Note: the PDK is modified. The flow below ran on IHP SG13G2 with a modified .lib file, in which the cells' delays, pin capacitances and power were randomly rescaled. The results are therefore not those of the original IHP SG13G2. The other PDK files (.lef, .gds, wire RC) are unchanged.

$ cat config.mk
export PLATFORM = ihp-sg13g2
export DESIGN_NAME = multibank_read_return
export DESIGN_NICKNAME = d
export VERILOG_FILES = /design/src/rtl/multibank_read_return.sv
export SDC_FILE = /design/constraint.sdc
export NUM_CORES = 1
export LEC_CHECK = 0
export ABC_AREA = 1
export BUFFER_PORTS_ARGS = -buffer_cell sg13g2_buf_2
export CAP_MARGIN = 20
export CORE_MARGIN = 20
export CORE_UTILIZATION = 35
export CTS_CLUSTER_DIAMETER = 100
export DETAILED_ROUTE_END_ITERATION = 16
export LIB_FILES = /design/modified/sg13g2_stdcell_typ_1p20V_25C.lib
export PLACE_DENSITY_LB_ADDON = 0.08
export SETUP_SLACK_MARGIN = 0.2
export SLEW_MARGIN = 20
export SYNTH_ARGS = -nofsm -noshare
export SYNTH_HDL_FRONTEND = slang
export SYNTH_SLANG_ARGS = --single-unit
$ cat constraint.sdc
create_clock -name i_clk -period 0.8 [get_ports i_clk]
set_clock_uncertainty 0.05 [all_clocks]
set_input_delay 0.04 -clock i_clk [delete_from_list [all_inputs] [get_ports i_clk]]
set_output_delay 0.04 -clock i_clk [all_outputs]
set_load 0.03 [all_outputs]
$ cat src/rtl/multibank_read_return.sv
// Read-return path of the multi-bank memory: decodes a top-level read into a bank
// enable, tracks each read's bank through a latency-matched pipeline, and steers data back.
`timescale 1ns/1ps

module multibank_read_return #(
    parameter int DATA_WIDTH = 8,
    parameter int ADDR_WIDTH = 4,
    parameter int RD_LATENCY = 1
) (
    input  logic                  i_clk,
    input  logic                  i_rst_n,
    input  logic                  i_rd_en,
    input  logic [ADDR_WIDTH-1:0] i_address,
    output logic [3:0]            o_bank_rd_en,
    output logic [ADDR_WIDTH-3:0] o_bank_addr,
    input  logic [DATA_WIDTH-1:0] i_bank_rdata0,
    input  logic [DATA_WIDTH-1:0] i_bank_rdata1,
    input  logic [DATA_WIDTH-1:0] i_bank_rdata2,
    input  logic [DATA_WIDTH-1:0] i_bank_rdata3,
    output logic [DATA_WIDTH-1:0] o_rd_data,
    output logic                  o_rd_valid,
    output logic [1:0]            o_rd_bank,
    output logic                  o_busy
);

    logic [1:0]            req_sel;
    logic [RD_LATENCY-1:0] vld_q;
    logic [RD_LATENCY-1:0] vld_d;
    logic [1:0]            sel_q [RD_LATENCY];
    logic [1:0]            sel_d [RD_LATENCY];
    logic                  ret_vld;
    logic [1:0]            ret_sel;
    logic [DATA_WIDTH-1:0] ret_data;
    logic [DATA_WIDTH-1:0] rd_data_q;
    logic [1:0]            rd_bank_q;
    logic                  rd_valid_q;

    // Request decode
    assign req_sel     = i_address[ADDR_WIDTH-1 -: 2];
    assign o_bank_addr = i_address[ADDR_WIDTH-3:0];

    always_comb begin
        o_bank_rd_en          = '0;
        o_bank_rd_en[req_sel] = i_rd_en;
    end

    // Tracking pipeline: stage 0 captures the request, later stages shift unconditionally
    always_comb begin
        vld_d[0] = i_rd_en;
        sel_d[0] = req_sel;
        for (int k = 1; k < RD_LATENCY; k++) begin
            vld_d[k] = vld_q[k-1];
            sel_d[k] = sel_q[k-1];
        end
    end

    always_ff @(posedge i_clk or negedge i_rst_n) begin
        if (!i_rst_n) begin
            vld_q <= '0;
            for (int k = 0; k < RD_LATENCY; k++) begin
                sel_q[k] <= 2'd0;
            end
        end else begin
            vld_q <= vld_d;
            for (int k = 0; k < RD_LATENCY; k++) begin
                sel_q[k] <= sel_d[k];
            end
        end
    end

    assign ret_vld = vld_q[RD_LATENCY-1];
    assign ret_sel = sel_q[RD_LATENCY-1];

    // Data steering: a true mux so unknowns on unselected banks never reach the output
    always_comb begin
        ret_data = i_bank_rdata0;
        case (ret_sel)
            2'd0:    ret_data = i_bank_rdata0;
            2'd1:    ret_data = i_bank_rdata1;
            2'd2:    ret_data = i_bank_rdata2;
            default: ret_data = i_bank_rdata3;
        endcase
    end

    // Return register: data and bank hold between returns
    always_ff @(posedge i_clk or negedge i_rst_n) begin
        if (!i_rst_n) begin
            rd_data_q  <= '0;
            rd_bank_q  <= 2'd0;
            rd_valid_q <= 1'b0;
        end else begin
            rd_valid_q <= ret_vld;
            if (ret_vld) begin
                rd_data_q <= ret_data;
                rd_bank_q <= ret_sel;
            end
        end
    end

    assign o_rd_data  = rd_data_q;
    assign o_rd_bank  = rd_bank_q;
    assign o_rd_valid = rd_valid_q;
    assign o_busy     = |vld_q;

endmodule

$ cat ihp-sg13g2_excerpts/config.mk
# From ihp-sg13g2/config.mk (excerpt)
# A value set with ?= is a default, which the design's own settings replace.
export DONT_USE_CELLS += \
sg13g2_lgcp_1 \
sg13g2_sighold \
sg13g2_slgcp_1 \
sg13g2_dfrbp_2
export IO_PLACER_V ?= Metal2
export IO_PLACER_H ?= Metal3
export CORE_MARGIN ?= 17.5
export PLACE_DENSITY ?= 0.65
export MIN_ROUTING_LAYER    ?= Metal2
export MAX_ROUTING_LAYER    ?= Metal5
$ cat ihp-sg13g2_excerpts/tech.lef
# From ihp-sg13g2/lef/sg13g2_tech.lef (excerpt)
LAYER Metal2
  TYPE ROUTING ;
  DIRECTION VERTICAL ;
  PITCH 0.48 ;
  WIDTH 0.20 ;
END Metal2
LAYER Metal3
  TYPE ROUTING ;
  DIRECTION HORIZONTAL ;
  PITCH 0.42 ;
  WIDTH 0.20 ;
END Metal3
LAYER Metal4
  TYPE ROUTING ;
  DIRECTION VERTICAL ;
  PITCH 0.48 ;
  WIDTH 0.20 ;
END Metal4
LAYER Metal5
  TYPE ROUTING ;
  DIRECTION HORIZONTAL ;
  PITCH 0.42 ;
  WIDTH 0.20 ;
END Metal5
# From ihp-sg13g2/lef/sg13g2_stdcell.lef (excerpt)
SITE CoreSite
  CLASS CORE ;
  SIZE 0.48 BY 3.78 ;
END CoreSite
$ cat ihp-sg13g2_excerpts/setRC.tcl
# From ihp-sg13g2/setRC.tcl (excerpt)
# Resistance in kohm and capacitance in pF, per um of wire. Final timing uses extracted values instead.
set_layer_rc -layer Metal2 -resistance 2.53519E-03 -capacitance 1.69121E-04
set_layer_rc -layer Metal3 -resistance 1.54329E-03 -capacitance 1.82832E-04
set_layer_rc -layer Metal4 -resistance 6.31424E-04 -capacitance 1.66454E-04
set_layer_rc -layer Metal5 -resistance 6.84051E-04 -capacitance 8.57431E-05
set_wire_rc -signal -resistance 2.07259E-03 -capacitance 1.73072E-04
set_wire_rc -clock -resistance 2.48603E-03 -capacitance 1.44812E-04
$ cat ihp-sg13g2_excerpts/modified/cells.lib
/* modified .lib: these are not the original PDK's values */
/* An excerpt, not the whole library; the values are the modified ones that the flow read. Cells:
   for some kinds of gate, the type with the most instances after synthesis. Some cells of the worst
   setup path after synthesis are included. Some of that path's arcs have their delay table, with
   only the index points near the path's slews and loads. Further tables are examples, with their
   first few index points only. Other cells, attributes and tables are omitted. */
/* /design/modified/sg13g2_stdcell_typ_1p20V_25C.lib (modified) */
library (sg13g2_stdcell_typ_1p20V_25C) {
  delay_model : table_lookup;
  capacitive_load_unit (1,pf);
  leakage_power_unit : "1pW";
  time_unit : "1ns";
  voltage_unit : "1V";
  nom_voltage : 1.2;
  power_lut_template (POWER_7x7ds1) {
    variable_1 : input_transition_time;
    variable_2 : total_output_net_capacitance;
  }
  lu_table_template (TIMING_DELAY_7x7ds1) {
    variable_1 : input_net_transition;
    variable_2 : total_output_net_capacitance;
  }
  power_lut_template (passive_POWER_7x1ds1) {
    variable_1 : input_transition_time;
  }
  cell (sg13g2_a21oi_1) {
    area : 9.072;
    cell_leakage_power : 146.531;
    pin (Y) {
      direction : "output";
      function : "!((A1*A2)+B1)";
      timing () {
        related_pin : "A1";
        timing_sense : negative_unate;
        timing_type : combinational;
        cell_rise (TIMING_DELAY_7x7ds1) {
          index_1 ("0.0186, 0.0966, 0.174");
          index_2 ("0.001, 0.0234, 0.039");
          values ( \
            "0.0450338, 0.171555, 0.257987", \
            "0.0697419, 0.202716, 0.289554", \
            "0.0832671, 0.228914, 0.316858" \
          );
        }
      }
    }
    pin (A1) {
      direction : "input";
      capacitance : 0.00319476;
    }
    pin (A2) {
      direction : "input";
      capacitance : 0.00323246;
    }
    pin (B1) {
      direction : "input";
      capacitance : 0.00305099;
    }
  }
  cell (sg13g2_and3_1) {
    area : 12.7008;
    cell_leakage_power : 199.46;
    pin (X) {
      direction : "output";
      function : "(A*B*C)";
      timing () {
        related_pin : "A";
        timing_sense : positive_unate;
        timing_type : combinational;
        cell_rise (TIMING_DELAY_7x7ds1) {
          index_1 ("0.0186, 0.0966, 0.174");
          index_2 ("0.001, 0.0234, 0.039");
          values ( \
            "0.0548392, 0.10096, 0.127777", \
            "0.074237, 0.120669, 0.147662", \
            "0.0883579, 0.135726, 0.162733" \
          );
        }
      }
    }
    pin (A) {
      direction : "input";
      capacitance : 0.00281465;
    }
    pin (B) {
      direction : "input";
      capacitance : 0.002791;
    }
    pin (C) {
      direction : "input";
      capacitance : 0.00279995;
    }
  }
  cell (sg13g2_buf_8) {
    area : 23.5872;
    cell_leakage_power : 671.909;
    pin (X) {
      direction : "output";
      function : "A";
      timing () {
        related_pin : "A";
        timing_sense : positive_unate;
        timing_type : combinational;
        cell_rise (TIMING_DELAY_7x7ds1) {
          index_1 ("0.0186, 0.0966");
          index_2 ("0.001, 0.1872, 0.312");
          values ( \
            "0.0363158, 0.0836622, 0.112176", \
            "0.060891, 0.109002, 0.137418" \
          );
        }
      }
    }
    pin (A) {
      direction : "input";
      capacitance : 0.00925104;
    }
  }
  cell (sg13g2_dfrbpq_1) {
    area : 48.9888;
    cell_leakage_power : 469.675;
    pin (Q) {
      direction : "output";
      function : "IQ";
      timing () {
        related_pin : "CLK";
        timing_sense : non_unate;
        timing_type : rising_edge;
        cell_rise (TIMING_DELAY_7x7ds1) {
          index_1 ("0.0186, 0.0966, 0.174");
          index_2 ("0.039, 0.0648, 0.108");
          values ( \
            "0.164221, 0.20878, 0.282896", \
            "0.187943, 0.232281, 0.306446", \
            "0.203776, 0.248107, 0.322249" \
          );
        }
      }
    }
    pin (CLK) {
      direction : "input";
      capacitance : 0.00240962;
      internal_power () {
        rise_power (passive_POWER_7x1ds1) {
          index_1 ("0.0186, 0.0966, 0.174");
          values ( \
            "0.00839557, 0.00810198, 0.00812204" \
          );
        }
      }
    }
    pin (D) {
      direction : "input";
      capacitance : 0.00123507;
    }
    pin (RESET_B) {
      direction : "input";
      capacitance : 0.00442539;
    }
    ff (IQ,IQN) {
      clear : "RESET_B'";
      clocked_on : "CLK";
      next_state : "D";
    }
  }
  cell (sg13g2_inv_1) {
    area : 5.4432;
    cell_leakage_power : 68.6735;
    pin (Y) {
      direction : "output";
      function : "!(A)";
      timing () {
        related_pin : "A";
        timing_sense : negative_unate;
        timing_type : combinational;
        cell_fall (TIMING_DELAY_7x7ds1) {
          index_1 ("0.0186, 0.0966, 0.174");
          index_2 ("0.001, 0.0234");
          values ( \
            "0.0153105, 0.0555541", \
            "0.0305568, 0.0907445", \
            "0.0388132, 0.116959" \
          );
        }
      }
      internal_power () {
        related_pin : "A";
        rise_power (POWER_7x7ds1) {
          index_1 ("0.0186, 0.0966");
          index_2 ("0.001, 0.0234");
          values ( \
            "0.00081992, 0.00105437", \
            "0.000819677, 0.000923859" \
          );
        }
      }
    }
    pin (A) {
      direction : "input";
      capacitance : 0.00318287;
    }
  }
  cell (sg13g2_nand2_2) {
    area : 10.8864;
    cell_leakage_power : 171.837;
    pin (Y) {
      direction : "output";
      function : "!(A*B)";
      timing () {
        related_pin : "A";
        timing_sense : negative_unate;
        timing_type : combinational;
        cell_rise (TIMING_DELAY_7x7ds1) {
          index_1 ("0.0186, 0.0966");
          index_2 ("0.001, 0.0468, 0.078");
          values ( \
            "0.0233071, 0.0988301, 0.148275", \
            "0.044428, 0.147461, 0.198622" \
          );
        }
      }
    }
    pin (A) {
      direction : "input";
      capacitance : 0.00492063;
    }
    pin (B) {
      direction : "input";
      capacitance : 0.00502755;
    }
  }
  cell (sg13g2_nor2_1) {
    area : 7.2576;
    pin (Y) {
      direction : "output";
      function : "!(A+B)";
      timing () {
        related_pin : "A";
        timing_sense : negative_unate;
        timing_type : combinational;
        cell_rise (TIMING_DELAY_7x7ds1) {
          index_1 ("0.0186, 0.0966, 0.174");
          index_2 ("0.001, 0.0234");
          values ( \
            "0.0264272, 0.108938", \
            "0.0413347, 0.128545", \
            "0.0494348, 0.145653" \
          );
        }
      }
      timing () {
        related_pin : "B";
        timing_sense : negative_unate;
        timing_type : combinational;
        cell_fall (TIMING_DELAY_7x7ds1) {
          index_1 ("0.0186, 0.0966, 0.174");
          index_2 ("0.001, 0.0234");
          values ( \
            "0.0138214, 0.0464566", \
            "0.0272138, 0.075462", \
            "0.0343625, 0.0971189" \
          );
        }
      }
    }
    pin (A) {
      direction : "input";
      capacitance : 0.00234132;
    }
    pin (B) {
      direction : "input";
      capacitance : 0.00224768;
    }
  }
  cell (sg13g2_nor3_1) {
    area : 9.072;
    cell_leakage_power : 139.774;
    pin (Y) {
      direction : "output";
      function : "!(A+B+C)";
      internal_power () {
        related_pin : "C";
        rise_power (POWER_7x7ds1) {
          index_1 ("0.0186, 0.0966");
          index_2 ("0.001, 0.0234, 0.039");
          values ( \
            "0.00257054, 0.0028533, 0.00284774", \
            "0.00245373, 0.00266766, 0.00268071" \
          );
        }
      }
    }
    pin (A) {
      direction : "input";
      capacitance : 0.00231845;
    }
    pin (B) {
      direction : "input";
      capacitance : 0.00232714;
    }
    pin (C) {
      direction : "input";
      capacitance : 0.00223205;
    }
  }
  cell (sg13g2_nor3_2) {
    area : 16.3296;
    pin (Y) {
      direction : "output";
      function : "!(A+B+C)";
      timing () {
        related_pin : "A";
        timing_sense : negative_unate;
        timing_type : combinational;
        cell_rise (TIMING_DELAY_7x7ds1) {
          index_1 ("0.0186, 0.0966, 0.174");
          index_2 ("0.001, 0.0468");
          values ( \
            "0.0439869, 0.172943", \
            "0.059781, 0.190179", \
            "0.0691583, 0.203873" \
          );
        }
      }
    }
    pin (A) {
      direction : "input";
      capacitance : 0.00443496;
    }
    pin (B) {
      direction : "input";
      capacitance : 0.00442889;
    }
    pin (C) {
      direction : "input";
      capacitance : 0.00429032;
    }
  }
}
The following results are with the modified .lib, not the original.
== Word level (Yosys, flattened, before mapping) ==
Cells that the tools add are included.
Word-level totals
  register bits after elaboration: 14
  bits of input ports: 39
  output and inout bits: 18
Cells by class
  magnitude comparators: 2
  eq/ne operators: 2
  muxes and demuxes: 3
  bitwise logic cells: 1
  reduce and logical (&&, ||, !) cells: 2
Operator list (count)
  case mux 8 bit (3 select lines): 1
  AND 4 bit: 1
  less-than comparator 2 x 3 -> 1 bit, second input constant: 1
  demux 1 bit (select 2 bit): 1
  equality test 2 x 1 -> 1 bit, second input constant: 1
  equality test 2 bit, second input constant: 1
  >= comparator 2 x 1 -> 1 bit, second input constant: 1
  zero test 2 bit: 1
  logical AND 1 bit: 1
  two-way mux 1 bit: 1

== Longest topological paths before layout ==
  depth in word-level cells: 5
  depth in mapped cells: 6
  gate-level depth less buffers: 6

== Least setup slack after synthesis ==
No wires, ideal clock.
  path kind: reg-to-reg
  from: reg vld_q (netlist: o_busy)
  to: reg rd_data_q[3] (netlist: o_rd_data[3])
  setup time: 71 ps
  arrival time: 374 ps
  required time: 679 ps
  setup slack: 305 ps
  stages on the path, launching flop included: 6
  period minus slack after synthesis: 495 ps
  cells stage by stage: dfrbpq_1 -> inv_1 -> nor2_1 -> inv_1 -> nor3_2 -> nor2_1
RTL lines
  start: declaration: RTL line 27  | logic [RD_LATENCY-1:0] vld_q;
  start signal: assignment: RTL line 64  | vld_q <= vld_d;
  end signal: assignment: RTL line 94  | rd_data_q <= ret_data;
  end: declaration: RTL line 34  | logic [DATA_WIDTH-1:0] rd_data_q;

== Worst setup path in the final report ==
  from: in i_rd_en
  to: out o_bank_rd_en[3]
Between the ends
  longest elaborated chain between the ends: 1
Ends and longest elaborated chain
  start: declaration: RTL line 12  | input logic i_rd_en,
  AND 4 bit (no source line)
  end: declaration: RTL line 14  | output logic [3:0] o_bank_rd_en,
Every way passes these cells.

== The excerpt's cells in the synthesized netlist ==
Cells by type
  inv_1: count 43, total area 234.1 sq um
  nor3_1: count 26, total area 235.9 sq um
  nor2_1: count 22, total area 159.7 sq um
  dfrbpq_1: count 14, total area 685.8 sq um
  and3_1: count 7, total area 88.9 sq um
  nor3_2: count 5, total area 81.6 sq um
  buf_8: count 2, total area 47.2 sq um
  a21oi_1: count 2, total area 18.1 sq um
  nand2_2: count 1, total area 10.9 sq um
  types not in the excerpt (8): count 26, total area 283.0 sq um
  all cells: count 148, total area 1845.2 sq um

== Worst setup path after synthesis, arc by arc ==
No wires, ideal clock.
Launch
  path kind: reg-to-reg
  launch clock arrival: 0.0000 ns
Arc by arc
  dfrbpq_1: arc CLK->Q, edge in and out rise->rise, slew at the input 0.0000 ns, fanout 9, load 0.0473 pF, arc delay 0.1729 ns, output arrival 0.1729 ns
  inv_1: arc A->Y, edge in and out rise->fall, slew at the input 0.1233 ns, fanout 5, load 0.0140 pF, arc delay 0.0718 ns, output arrival 0.2447 ns
  nor2_1: arc A->Y, edge in and out fall->rise, slew at the input 0.0520 ns, fanout 1, load 0.0032 pF, arc delay 0.0413 ns, output arrival 0.2860 ns
  inv_1: arc A->Y, edge in and out rise->fall, slew at the input 0.0307 ns, fanout 1, load 0.0045 pF, arc delay 0.0244 ns, output arrival 0.3104 ns
  nor3_2: arc A->Y, edge in and out fall->rise, slew at the input 0.0175 ns, fanout 1, load 0.0023 pF, arc delay 0.0474 ns, output arrival 0.3578 ns
  nor2_1: arc B->Y, edge in and out rise->fall, slew at the input 0.0324 ns, fanout 1, load 0.0012 pF, arc delay 0.0166 ns, output arrival 0.3744 ns
End of the path
  arrival time: 0.3744 ns
  required time: 0.6790 ns
  setup slack: 0.3046 ns

The following results are with the modified .lib, not the original.
==> results.toml <==
[status]
status = "finished, final reports clean"

[setup_path]
cp_common_cell = "buf_2"
cp.arrival_ns = 0.50
required_ns = 0.71
crit_buf_inv = 4
path_class = "primary input to output port"
cp_top_family = "buffers and inverters"
worstPathCellList = "dlygate4sd3_1 > buf_2 > inv_1 > nor3_1 > buf_2"
slowest_stage = "dlygate4sd3_1"
cp_max_fo = 4
startpoint_type = "primary input"
end_kind = "output port"
critPathMaxStageDelay_ns = 0.22

[sta]
slew_violations = 0
relSlewSlack_pct = 94.7
fin_crit_sh_pct = 73.6
finalSetupTns_ns = 0
grt_setup_unrepaired = "true"
fanout_violations = 0
finalHoldViolCount = 0
fmax_ghz = 1.70
fin_hold_ws_ns = 0.0202
fin_crit_ns = 0.589
setup_viol = 0
worstMarginPinSlew_ns = 0.134

[floorplanning]
die_y_um = 113
taps = 0
start_util_pct = 37.7
dieArea_um2 = 12700
core_area_um2 = 4900
die_x_um = 113
num_io_pins = 57
fp-row-count = 18

[pwr]
pwr-share-comb_pct = 23.0
p_sw_uw = 344
swShare_pct = 26.5
ir_worst_vdd_mv = 4.76
power-per-cell-area_nw_per_um2 = 550
power.internal_uw = 956
p_leak_nw = 247
seq_power_share_pct = 60.3
p_clk_share_pct = 16.7

[place]
port_buffers = 52
gp_congestion = 0.536
hpwlAfterDp_mm = 3.64

[drt]
drt-initial-drc-count = 47
postRouteAntennaNets = 0
num_vias = 1015
vias_per_cell = 4.83
routed_wl_mm = 4.30
wire_per_inst_um = 20.5
drc = 0
dr.pass1.iters = 4

[yosys]
syn_nets = 187
avgSynthCellArea_um2 = 12.5
yosys_warnings = 1
syn_area_um2 = 1850
ys_ff_latch = 14
synth.distinct_cells = 17
yosysSeqAreaShare_pct = 37.2
synth_cells = 148

[clocking]
numCtsBuffers = 3
clk_pin_slew_ns = 0.03
cts_tree = "built"
cts_max_level = 1
clk_path_buf_depth = 2
insertion_delay_ns = 0.11
clock-sinks = 14
cts_setup_buffers = 0
cts-root-buf = "buf_4"

[finish]
drive_above_1_share_pct = 33.3
num_antenna_cells = 0
final_common_cell = "buf_2"
final_cell_mix = "buf_2 (54), inv_1 (43), nor3_1 (26), nor2_1 (22), nor2b_1 (15)"
fin_nets = 251
synthToLayoutAreaGrowth_pct = 28.1

[grt]
grt_max_degree = 9
grt_pass1_wl_mm = 6.63
grt.total_usage_pct = 4.85
grt_pass1_vias = 1073
overflow = 0
antenna_found_initial = 0

[flow_run]
drv_cap = 0

[worst_hold_path]
hold_class = "primary input to async pin"
==> what timing repair did <==
action                     CTS  global route
hold buffers                 3             0
hold endpoints to repair     3             0
gates resized for setup      0             3
setup endpoints to repair    0            11
==> area by class of cell <==
| class | count | area [um2] |
|---|---|---|
| Multi-Input combinational cell | 82 | 780 |
| Sequential cell | 14 | 688 |
| Fill cell | 333 | 2530 |
| Timing Repair Buffer | 66 | 604 |
| Inverter | 45 | 249 |
| Clock buffer | 3 | 43.5 |
==> logic make-up after synthesis <==
group,Yosys count,synth area share [%]
AO/OA/AOI/OAI,2,0.983
buffers and inverters,52,20.6
flip-flops,14,37.2
AND/OR/NAND/NOR,80,41.3
==> synthesized netlist by cell type <==
master	count	area share (%)
buf_1	2	0.79
nor2b_2	3	2.1
nor2_1	22	8.7
nor2b_1	15	7.4
a21oi_1	2	0.98
buf_8	2	2.6
nor3_1	26	13
and3_1	7	4.8
nor2_2	1	0.59
buf_4	1	0.79
inv_1	43	13
dfrbpq_1	14	37
inv_2	2	0.79
nor3_2	5	4.4
nand2_2	1	0.59
buf_16	1	2.5
buf_2	1	0.49
==> stage by stage <==
step           utilization, %  setup WS, ns  area, um2  instances  power (mW)
2_1_floorplan               -         0.305       1850        148       0.980
3_3_place_gp             46.3         0.243       2270        204        1.08
3_5_place_dp             46.3         0.224       2270        204        1.09
4_1_cts                  48.1         0.209       2360        210        1.31
5_1_grt                  48.3         0.183       2360        210        1.38
6_report                 48.3         0.211       2360        210        1.30
==> state kept, by name (all words and copies together), names as in the netlist <==
register and count:
o_busy 1, ret_sel 2, o_rd_data 8, o_rd_valid 1, o_rd_bank 2
==> power groups by stage <==
stage	registers [mW]	clock network (mW)	logic (mW)
floorplan	0.844	0	0.137
global placement	0.786	0	0.295
detailed placement	0.788	0	0.297
CTS	0.784	0.227	0.303
global route	0.790	0.255	0.338
finish	0.783	0.217	0.299
==> routing by layer <==
metal / wire length, um / GRT usage (%) / vias to the layer above
Metal1: - / - / 573
Metal2: 2230 / 12.3 / 428
Metal3: 1990 / 7.67 / 14
Metal4: 81 / 0.0387 / 0
Metal5: 0 / 0 / -
==> final timing paths <==
kind                              endpoint  cells past startpoint  slack [ns]         start
setup / recovery           o_bank_rd_en[3]                      5        0.21       i_rd_en
hold / removal                  ret_sel[0]                      1        0.02       i_rst_n
setup reg to reg              o_rd_data[0]                      6        0.25    ret_sel[1]
hold reg to reg               o_rd_data[1]                      2        0.13  o_rd_data[1]
max in group asynchronous     o_rd_bank[0]                      2        0.52       i_rst_n
min in group i_clk          o_bank_addr[0]                      0        0.03  i_address[0]
No activity file was read; power rests on OpenSTA's default activity.
